$ cat config.mk
export PLATFORM = asap7
export DESIGN_NAME = poolb_dp_gen
export DESIGN_NICKNAME = d
export VERILOG_FILES = /design/src/rtl/poolb_dp_gen.sv
export SDC_FILE = /design/constraint.sdc
export NUM_CORES = 1
export LEC_CHECK = 0
export ABC_AREA = 1
export BUFFER_PORTS_ARGS = -buffer_cell BUFx4_ASAP7_75t_R
export CORE_AREA = 1.5 1.5 27.5 27.7
export CORNER = WC
export CTS_CLUSTER_DIAMETER = 8
export CTS_CLUSTER_SIZE = 12
export DETAILED_ROUTE_END_ITERATION = 8
export DIE_AREA = 0 0 29 29.2
export PLACE_DENSITY_LB_ADDON = 0.3
export SYNTH_ARGS = -nofsm -noshare
export SYNTH_HDL_FRONTEND = slang
export SYNTH_SLANG_ARGS = --single-unit
$ cat constraint.sdc
# times in ps, capacitances in fF
create_clock -name clk -period 1670 [get_ports clk]
set_input_delay 417.5 -clock clk [delete_from_list [all_inputs] [get_ports clk]]
set_output_delay 417.5 -clock clk [all_outputs]
set_load 1 [all_outputs]
$ cat src/rtl/poolb_dp_gen.sv
// 2x2 stride-2 pooling datapath: consumes one column of a row pair per
// accepted beat and emits one pooled element per unit every second column.
module poolb_dp_gen #(
  parameter int DATA_WIDTH = 32,
  parameter int NUM_UNITS  = 3,
  parameter int IFM_SIZE   = 7,
  parameter int ARITH_TYPE = 0,
  parameter int POOL_MODE  = 0
) (
  input  logic                            clk,
  input  logic                            reset,
  input  logic                            clear,
  input  logic                            in_valid,
  output logic                            in_ready,
  input  logic [NUM_UNITS*DATA_WIDTH-1:0] data_in_A,
  input  logic [NUM_UNITS*DATA_WIDTH-1:0] data_in_B,
  output logic [NUM_UNITS*DATA_WIDTH-1:0] data_out,
  output logic                            out_valid,
  input  logic                            out_ready,
  output logic                            frame_last
);

  localparam int HW    = DATA_WIDTH + 2;
  localparam int PAIRS = IFM_SIZE / 2;
  localparam int CW    = (IFM_SIZE > 1) ? $clog2(IFM_SIZE) : 1;
  localparam int RW    = (PAIRS > 1) ? $clog2(PAIRS) : 1;
  localparam logic [CW-1:0] COL_LAST      = CW'(IFM_SIZE - 1);
  localparam logic [CW-1:0] COL_FINAL_OUT = CW'(2 * PAIRS - 1);
  localparam logic [RW-1:0] RP_LAST       = RW'(PAIRS - 1);
  localparam bit            ODD_IFM       = (IFM_SIZE % 2) == 1;

  logic [CW-1:0] r_col;
  logic [RW-1:0] r_rp;
  logic [HW-1:0] r_hold [NUM_UNITS];
  logic [NUM_UNITS*DATA_WIDTH-1:0] r_dataOut;
  logic r_outValid;
  logic r_frameLast;

  logic w_accept;
  logic w_holdEn;
  logic w_outEn;
  logic [HW-1:0] w_a    [NUM_UNITS];
  logic [HW-1:0] w_b    [NUM_UNITS];
  logic [HW-1:0] w_pair [NUM_UNITS];
  logic [HW-1:0] w_quad [NUM_UNITS];
  logic [DATA_WIDTH-1:0] w_shift [NUM_UNITS];
  logic [NUM_UNITS*DATA_WIDTH-1:0] w_result;

  // Two guard bits hold the sum of four elements without overflow in either arithmetic.
  function automatic logic [HW-1:0] ext(input logic [DATA_WIDTH-1:0] v);
    if (ARITH_TYPE == 0) return {{2{v[DATA_WIDTH-1]}}, v};
    else                 return {2'b00, v};
  endfunction

  function automatic logic [HW-1:0] maxOf(input logic [HW-1:0] x, input logic [HW-1:0] y);
    logic gt;
    if (ARITH_TYPE == 0) gt = $signed(x) > $signed(y);
    else                 gt = x > y;
    return gt ? x : y;
  endfunction

  // Clear blocks acceptance so a flush never races a column into the counters.
  assign in_ready = !(r_outValid && !out_ready) && !clear;
  assign w_accept = in_valid && in_ready;
  assign w_outEn  = w_accept && r_col[0];
  assign w_holdEn = w_accept && !r_col[0] && !(ODD_IFM && (r_col == COL_LAST));

  always_comb begin
    w_result = '0;
    for (int k = 0; k < NUM_UNITS; k++) begin
      w_a[k] = ext(data_in_A[k*DATA_WIDTH +: DATA_WIDTH]);
      w_b[k] = ext(data_in_B[k*DATA_WIDTH +: DATA_WIDTH]);
      if (POOL_MODE == 0) begin
        w_pair[k] = maxOf(w_a[k], w_b[k]);
        w_quad[k] = maxOf(r_hold[k], w_pair[k]);
      end else begin
        w_pair[k] = w_a[k] + w_b[k];
        w_quad[k] = r_hold[k] + w_pair[k];
      end
      if (ARITH_TYPE == 0) w_shift[k] = DATA_WIDTH'($signed(w_quad[k]) >>> 2);
      else                 w_shift[k] = DATA_WIDTH'(w_quad[k] >> 2);
      w_result[k*DATA_WIDTH +: DATA_WIDTH] =
        (POOL_MODE == 0) ? w_quad[k][DATA_WIDTH-1:0] : w_shift[k];
    end
  end

  always_ff @(posedge clk or posedge reset) begin
    if (reset) begin
      r_col <= '0;
      r_rp  <= '0;
    end else if (clear) begin
      r_col <= '0;
      r_rp  <= '0;
    end else if (w_accept) begin
      if (r_col == COL_LAST) begin
        r_col <= '0;
        r_rp  <= (r_rp == RP_LAST) ? '0 : r_rp + RW'(1);
      end else begin
        r_col <= r_col + CW'(1);
      end
    end
  end

  always_ff @(posedge clk or posedge reset) begin
    if (reset) begin
      for (int k = 0; k < NUM_UNITS; k++) r_hold[k] <= '0;
    end else if (clear) begin
      for (int k = 0; k < NUM_UNITS; k++) r_hold[k] <= '0;
    end else if (w_holdEn) begin
      for (int k = 0; k < NUM_UNITS; k++) r_hold[k] <= w_pair[k];
    end
  end

  // A pending result survives clear; only the downstream handshake retires it.
  always_ff @(posedge clk or posedge reset) begin
    if (reset) begin
      r_dataOut   <= '0;
      r_outValid  <= 1'b0;
      r_frameLast <= 1'b0;
    end else if (w_outEn) begin
      r_dataOut   <= w_result;
      r_outValid  <= 1'b1;
      r_frameLast <= (r_col == COL_FINAL_OUT) && (r_rp == RP_LAST);
    end else if (r_outValid && out_ready) begin
      r_outValid  <= 1'b0;
      r_frameLast <= 1'b0;
    end
  end

  assign data_out   = r_dataOut;
  assign out_valid  = r_outValid;
  assign frame_last = r_frameLast;

endmodule
==> results.py, run 1 <==
metrics = {
    "run_status": {
        "status": "complete, no violations",
    },
    "global_route": {
        "grt_overflow_total": 0,
        "grt_max_degree": 76,
        "grt_pass1_vias": 21800,
        "grtUsageTotal_pct": 10.6,
        "grt_pass1_wl_mm": 11.6,
    },
    "place": {
        "place_hpwl_mm": 5.76,
        "port-buffer-count": 295,
        "place_congestion": 0.597,
        "place_inst": 3227,
    },
    "sta": {
        "final_hold_viol_count": 0,
        "slew_violations": 0,
        "slew_headroom_pct": 10.5,
        "tns_ps": 0,
        "worst_slew_pin_slew_ps": 286,
        "rsz0062_at_grt": "no",
        "setup_viol": 0,
        "clock.fmax_ghz": 0.728,
        "post-route-min-period_ps": 1374,
        "fin_crit_sh_pct": 82.3,
        "fin_worst_skew_ps": 9.23,
        "holdWs_ps": 84.1,
    },
    "power_and_ir_drop": {
        "switching_share_pct": 39.2,
        "power_density_mw_per_mm2": 1570,
        "intPower_uw": 323,
        "power_uw": 536,
        "ir_drop_mv": 0.916,
        "seq_power_share_pct": 27.7,
        "pwr-share-clk_pct": 22.1,
        "combPwrFrac_pct": 50.2,
        "power.switching_uw": 210,
        "power.leakage_nw": 3230,
    },
    "setup_path": {
        "critical_path_class": "in2reg",
        "reg2reg_from": "r_col[1]$_DFFE_PP0P_",
        "startpoint": "data_in_B[37]",
        "crit_required_ps": 1746,
        "r2r_slack_ps": 968,
        "crit_arrival_ps": 1450,
        "startpoint_type": "input port",
        "cp-end-kind": "flip-flop",
        "cp_max_fo": 26,
    },
    "clocking": {
        "ctsHtreeMaxLevel": 4,
        "clkLatencyLatePin_ps": 120,
        "cts_root_buf": "BUFx8",
        "clk_pin_slew_worst_paths_ps": 21,
        "clock_path_buffers": 2,
        "cts.sinks": 199,
        "numCtsBuffers": 17,
        "postCtsSetupRepairBufs": 0,
        "cts_hold_buffers": 0,
        "cts_resized": 0,
        "cts_tree": "built",
    },
    "final_layout": {
        "antenna_cells": 0,
        "fillers": 3615,
        "nets": 3202,
        "multi_input_area_sq_um": 188,
        "seq_area_sq_um": 75.4,
        "area_growth_syn_to_layout_pct": 13.0,
        "drive_gt1_share_pct": 21.7,
        "stdcell_count": 3259,
    },
    "yosys": {
        "synth_warnings": 1,
        "ys_ff_latch": 199,
        "synth_comb_area_leader": "compound AO/OA/AOI/OAI gates",
        "synth-xor-area-share_pct": 6.71,
        "syn_area_per_cell_sq_um": 0.113,
        "postSynthCellCount": 2672,
        "synth_compound_area_share_pct": 27.2,
        "yosysUniqueCellTypes": 37,
        "synthSimpleGateAreaFrac_pct": 27.1,
        "ys_top_cells_by_area": "DFFASRHQNx1, NAND2x1, OAI21x1",
        "synth_seq_area_share_pct": 25.0,
        "synthAdderAreaFrac_pct": 1.26,
        "synth_area_sq_um": 302,
        "synth_top_area_cell": "DFFASRHQNx1",
        "synth_top_area_share_pct": 25.0,
    },
    "die": {
        "ios": 296,
        "die-area_sq_um": 847,
        "fp.dieH_microns": 29.2,
        "num_rows": 96,
        "core-area_sq_um": 673,
        "start_util_pct": 44.8,
        "die_x_microns": 29,
    },
    "route": {
        "drt_iter0_markers": 454,
        "vias": 23200,
        "drtAntennaViolNets": 0,
        "drt_pass1_iterations": 4,
        "drc": 0,
        "detail_route.vias_per_cell": 7.12,
        "totalWireLength_mm": 7.48,
        "avgRoutedWirePerCell_microns": 2.30,
    },
    "min_path": {
        "min_from": "data_out[95]$_DFFE_PP0P_",
        "hold_class": "reg2reg",
    },
    "run": {
        "drv_cap": 0,
    },
}
-- worst max-delay path, cell delays in order --
cell	delay, ps
BUFx4	41
XOR2x2	52
INVx1	18
NAND2x1	26
NOR2x1	21
NAND2x1	23
AOI21x1	28
INVx1	23
AOI21x1	18
OAI21x1	119
BUFx2	109
NAND2x1	34
NAND2x1	46
XOR2x2	52
NAND2x1	21
NOR2x1	32
NAND2x1	43
OAI21x1	21
OAI21x1	25
NAND3x1	27
NAND2x2	97
BUFx3	86
OAI21x1	25
OAI21x1	27
-- cell usage after synthesis (all sizes together) --
cell / count
OA21: 5
NOR3: 7
NOR2: 255
AOI21: 168
AOI22: 26
XNOR2: 74
OR2: 6
OAI21: 301
AO22: 2
OAI22: 3
AO21: 121
AOI221: 1
BUF: 208
INV: 485
TIEHI: 1
XOR2: 52
AND4: 19
OR3: 2
MAJ: 29
NAND2: 445
AND5: 2
AND2: 120
NAND3: 24
AO31: 1
AND3: 18
AO32: 98
DFFASRHQN: 199
-- cell families after synthesis --
kind of cell	count (synthesis)
DFF	199
xor gates and xnor gates	126
AOI/OAI and AO/OA	726
other	1
and+or+nand+nor	898
adders and majority gates	29
buffers and inverters	693
-- layout by cell type, fill, tap and decap left out, types with 4 or more instances in the layout --
cell	Yosys	layout
TIEHIx1	1	199
BUFx2	157	15
BUFx6f	15	6
INVx1	484	481
XOR2x2	52	52
NAND3x1	23	23
OAI21x1	301	301
AND2x2	120	120
XNOR2x2	73	73
MAJx2	29	29
OA21x2	5	5
BUFx10	0	6
AOI22x1	26	26
DFFASRHQNx1	199	199
AOI21x1	168	168
NOR3x1	7	7
OR2x2	6	6
NOR2x1	252	252
BUFx4	2	295
AO32x1	98	98
NAND2x1	441	441
BUFx5	4	5
AND3x1	18	18
BUFx16f	0	16
AO21x1	121	121
BUFx8	0	4
NAND2x2	4	4
AND4x1	19	19
-- metal layers --
metal | routed length, microns | up-vias | global-route usage (%)
M2 | 2710 | 12800 | 24.0
M6 | 0 | 0 | 0
M7 | 0 | - | 0
M3 | 3800 | 1348 | 22.3
M1 | - | 8878 | -
M4 | 786 | 186 | 3.27
M5 | 186 | 0 | 2.04
-- through the flow --
stage	utilization (%)	area (sq um)	setup slack (ps)
after floorplan	-	310	292
after global placement	49.5	333	206
after detailed placement	49.5	333	198
after CTS	50.6	341	319
after global routing	50.6	341	260
final	50.6	341	296
-- registers in the layout (all words and copies together) (netlist names) --
register	cells
data_out	96
r_hold	96
r_col	3
r_rp	2
frame_last	1
out_valid	1
-- cell type report --
cell class	count	area share, %
multi-input cells	1779	55.1
flip-flops and latches	199	22.1
repair buffers	324	9.66
inverters	485	6.26
tie cells	199	2.55
clock buffers	26	2.07
well taps	241	2.06
clock inverters	6	0.167
-- power by group through the flow --
stage / sequential, mW / combinational (mW) / clock [mW]
finish: 0.149 / 0.269 / 0.119
floorplan: 0.146 / 0.202 / 0
global placement: 0.150 / 0.268 / 0
CTS: 0.149 / 0.271 / 0.121
global route: 0.150 / 0.284 / 0.124
detailed placement: 0.150 / 0.270 / 0
-- path summary, 6_finish.rpt --
check | to | depth (start not counted)
worst max-delay path | data_out[38]$_DFFE_PP0P_ | 24
worst min-delay path | data_out[95]$_DFFE_PP0P_ | 1
worst max register to register | r_hold[79]$_DFFE_PP0P_ | 6
worst min register to register | data_out[95]$_DFFE_PP0P_ | 1
max in group asynchronous | r_hold[76]$_DFFE_PP0P_ | 3
min in group asynchronous | data_out[57]$_DFFE_PP0P_ | 2
No activity file was read; power rests on OpenSTA's default activity.
==> run 2, diff against run 1 <==
- ABC_AREA: 1 -> 0
- CORE_AREA: 1.5 1.5 27.5 27.7 -> 1.5 1.5 26.6 26.8
- DIE_AREA: 0 0 29 29.2 -> 0 0 28.1 28.3
- clock period: 1670 -> 1190 ps (I/O delays scaled with it)
==> run 2 against run 1 <==
  * Global-route usage increased by 1.3 points
  * Total power increased by 49%
  * Design area increased by 1.1%
  * Hold slack improved by 4.4 ps
  * Area after synthesis decreased by 6.8%
  * Routed wire length increased by 9.2%
  * Sequential power increased by 64%
  * Critical endpoint is now data_out[35]$_DFFE_PP0P_
  * Largest cell class unchanged
  * Largest power group unchanged
  * Highest routed layer is now M6
==> results.py, run 2 <==
metrics = {
    "run_status": {
        "status": "complete, no violations",
    },
    "yosys": {
        "yosysUniqueCellTypes": 44,
        "syn_area_per_cell_sq_um": 0.125,
        "postSynthCellCount": 2251,
        "synthAdderAreaFrac_pct": 1.54,
        "synth_warnings": 1,
        "synth_top_area_cell": "DFFASRHQNx1",
        "synthSimpleGateAreaFrac_pct": 21.8,
        "synth_compound_area_share_pct": 34.9,
        "synth_comb_area_leader": "compound AO/OA/AOI/OAI gates",
        "synth_area_sq_um": 281,
        "synth_commonest_cells": "INVx1, DFFASRHQNx1, AO21x1",
        "synth_seq_area_share_pct": 26.8,
        "synth_most_common_cell": "INVx1",
        "synth_top_area_share_pct": 26.8,
        "async_flop_share_pct": 100,
        "ys.flop_type": "DFFASRHQNx1",
        "ys_ff_latch": 199,
        "ys_top_cells_by_area": "DFFASRHQNx1, OA21x2, AO21x1",
        "synth-xor-area-share_pct": 5.55,
    },
    "sta": {
        "tns_ps": 0,
        "setup_viol": 0,
        "fin_crit_sh_pct": 95.5,
        "clock.fmax_ghz": 0.880,
        "rsz0062_at_grt": "no",
        "fin_worst_skew_ps": 10.6,
        "holdWs_ps": 88.4,
        "post-route-min-period_ps": 1136,
        "final_hold_viol_count": 0,
        "slew_violations": 0,
        "slew_headroom_pct": 6.47,
        "setup_slack_ps": 54.0,
        "worst_slew_pin_slew_ps": 299,
    },
    "clocking": {
        "cts_resized": 0,
        "clkLatencyLatePin_ps": 123,
        "cts_tree": "built",
        "clk_pin_slew_worst_paths_ps": 22,
        "ctsHtreeMaxLevel": 4,
        "clock_path_buffers": 2,
        "cts_root_buf": "BUFx8",
        "numCtsBuffers": 17,
        "postCtsSetupRepairBufs": 0,
        "cts.sinks": 199,
        "cts_hold_buffers": 0,
    },
    "global_route": {
        "grt_overflow_total": 0,
        "grt_max_degree": 85,
        "grt_pass1_wl_mm": 12.4,
        "grt_pass1_vias": 23000,
        "grtUsageTotal_pct": 12.0,
    },
    "min_path": {
        "hold_class": "reg2reg",
    },
    "setup_path": {
        "cp-end-kind": "flip-flop",
        "startpoint_type": "input port",
        "cp_max_fo": 16,
        "crit_required_ps": 1260,
        "critical_path_class": "in2reg",
        "crit_arrival_ps": 1206,
    },
    "die": {
        "fp.dieH_microns": 28.3,
        "num_rows": 93,
        "start_util_pct": 44.7,
        "die-area_sq_um": 795,
        "ios": 296,
        "core-area_sq_um": 629,
        "die_x_microns": 28.1,
    },
    "final_layout": {
        "drive_gt1_share_pct": 42.8,
        "antenna_cells": 0,
        "layout.cells.most_common_list": "BUFx4, INVx1, BUFx2",
        "stdcell_count": 3084,
        "fillers": 3295,
        "layout_commonest_cell": "BUFx4",
        "nets": 3082,
        "area_growth_syn_to_layout_pct": 22.6,
    },
    "route": {
        "drt_iter0_markers": 777,
        "drt_pass1_iterations": 7,
        "m2_length_mm": 2.85,
        "avgRoutedWirePerCell_microns": 2.65,
        "wl_m4_microns": 951,
        "totalWireLength_mm": 8.17,
        "drtAntennaViolNets": 0,
        "vias": 25400,
        "detail_route.vias_per_cell": 8.23,
        "route.m3.wl_mm": 4.09,
        "drc": 0,
    },
    "power_and_ir_drop": {
        "power_density_mw_per_mm2": 2310,
        "ir_drop_mv": 0.940,
        "power.leakage_nw": 3640,
    },
    "place": {
        "port-buffer-count": 295,
        "place_hpwl_mm": 6.09,
        "pre_cts_slack_ps": -54.3,
        "place_congestion": 0.602,
        "place_inst": 3052,
    },
    "run": {
        "drv_cap": 0,
    },
}
-- run 2: changes by cell type after synthesis, sizes merged, moves of 94 or more --
cell	before	now
AO32	98	4
OA21	5	160
INV	485	267
AOI21	168	26
NOR2	255	71
OA211	0	120
NAND2	445	106
OAI21	301	86
AND3	18	171
-- run 2: metrics by stage --
stage / power [mW] / utilization, % / instance area (sq um)
after global routing: 0.824 / 54.8 / 345
after CTS: 0.798 / 54.8 / 345
after global placement: 0.636 / 53.6 / 337
after floorplan: 0.504 / - / 290
final: 0.797 / 54.8 / 345
after detailed placement: 0.639 / 53.6 / 337
-- run 2: cell type report --
type / instances / area [sq um] / area share [%]
inverter: 267 / 11.8 / 3.42
multi-input combinational: 1593 / 179 / 52.0
clock buffer: 21 / 6.07 / 1.76
tie: 199 / 8.70 / 2.52
timing repair buffer: 608 / 56.3 / 16.3
sequential: 199 / 75.4 / 21.9
clock inverter: 11 / 1.65 / 0.478
tap: 186 / 5.42 / 1.57
-- run 2: worst paths after layout --
check,start,end,slack [ps],cells after the start
setup / recovery,data_in_A[41],data_out[35]$_DFFE_PP0P_,54,20
max in group asynchronous,reset,data_out[48]$_DFFE_PP0P_,672,3
hold / removal,out_valid$_DFFE_PP0P_,out_valid$_DFFE_PP0P_,88,1
hold reg to reg,out_valid$_DFFE_PP0P_,out_valid$_DFFE_PP0P_,88,1
setup reg to reg,r_hold[63]$_DFFE_PP0P_,data_out[35]$_DFFE_PP0P_,474,11
min in group asynchronous,reset,data_out[23]$_DFFE_PP0P_,217,2
-- run 2: kinds of logic (layout without fill, tap and decap cells) --
kind of cell | after synthesis | in the layout
AOI/OAI and AO/OA | 800 | 800
adders and majority gates | 33 | 33
and+or+nand+nor | 663 | 663
xor gates and xnor gates | 97 | 97
other | 1 | 199
DFF | 199 | 199
buffers and inverters | 458 | 907
-- run 2: metal layers --
metal	vias up	GRT usage, %	part of all wire, %
M1	9188	-	-
M2	13900	26.9	35
M3	1971	25.4	50
M4	271	3.10	12
M5	4	2.65	3.4
M6	0	0	0.073
M7	-	0	0
-- run 2: critical path, stage by stage --
cell	delay (ps)
BUFx4	36
XNOR2x2	45
NAND2x1	18
OR5x1	85
OR5x1	77
OAI21x1	32
AOI211x1	50
BUFx6f	53
BUFx2	37
OA21x2	41
OR2x2	38
BUFx2	37
AOI221x1	25
AND4x1	68
AND5x1	69
AO211x2	36
OA21x2	41
NAND2x1	28
BUFx6f	50
AOI221x1	29
-- run 2: report_power, final --
group | switching [mW] | internal (mW) | leakage (nW)
clock network | 0.0686 | 0.0894 | 148
registers | 0.0412 | 0.203 | 471
logic | 0.175 | 0.216 | 3020
total | 0.285 | 0.508 | 3640
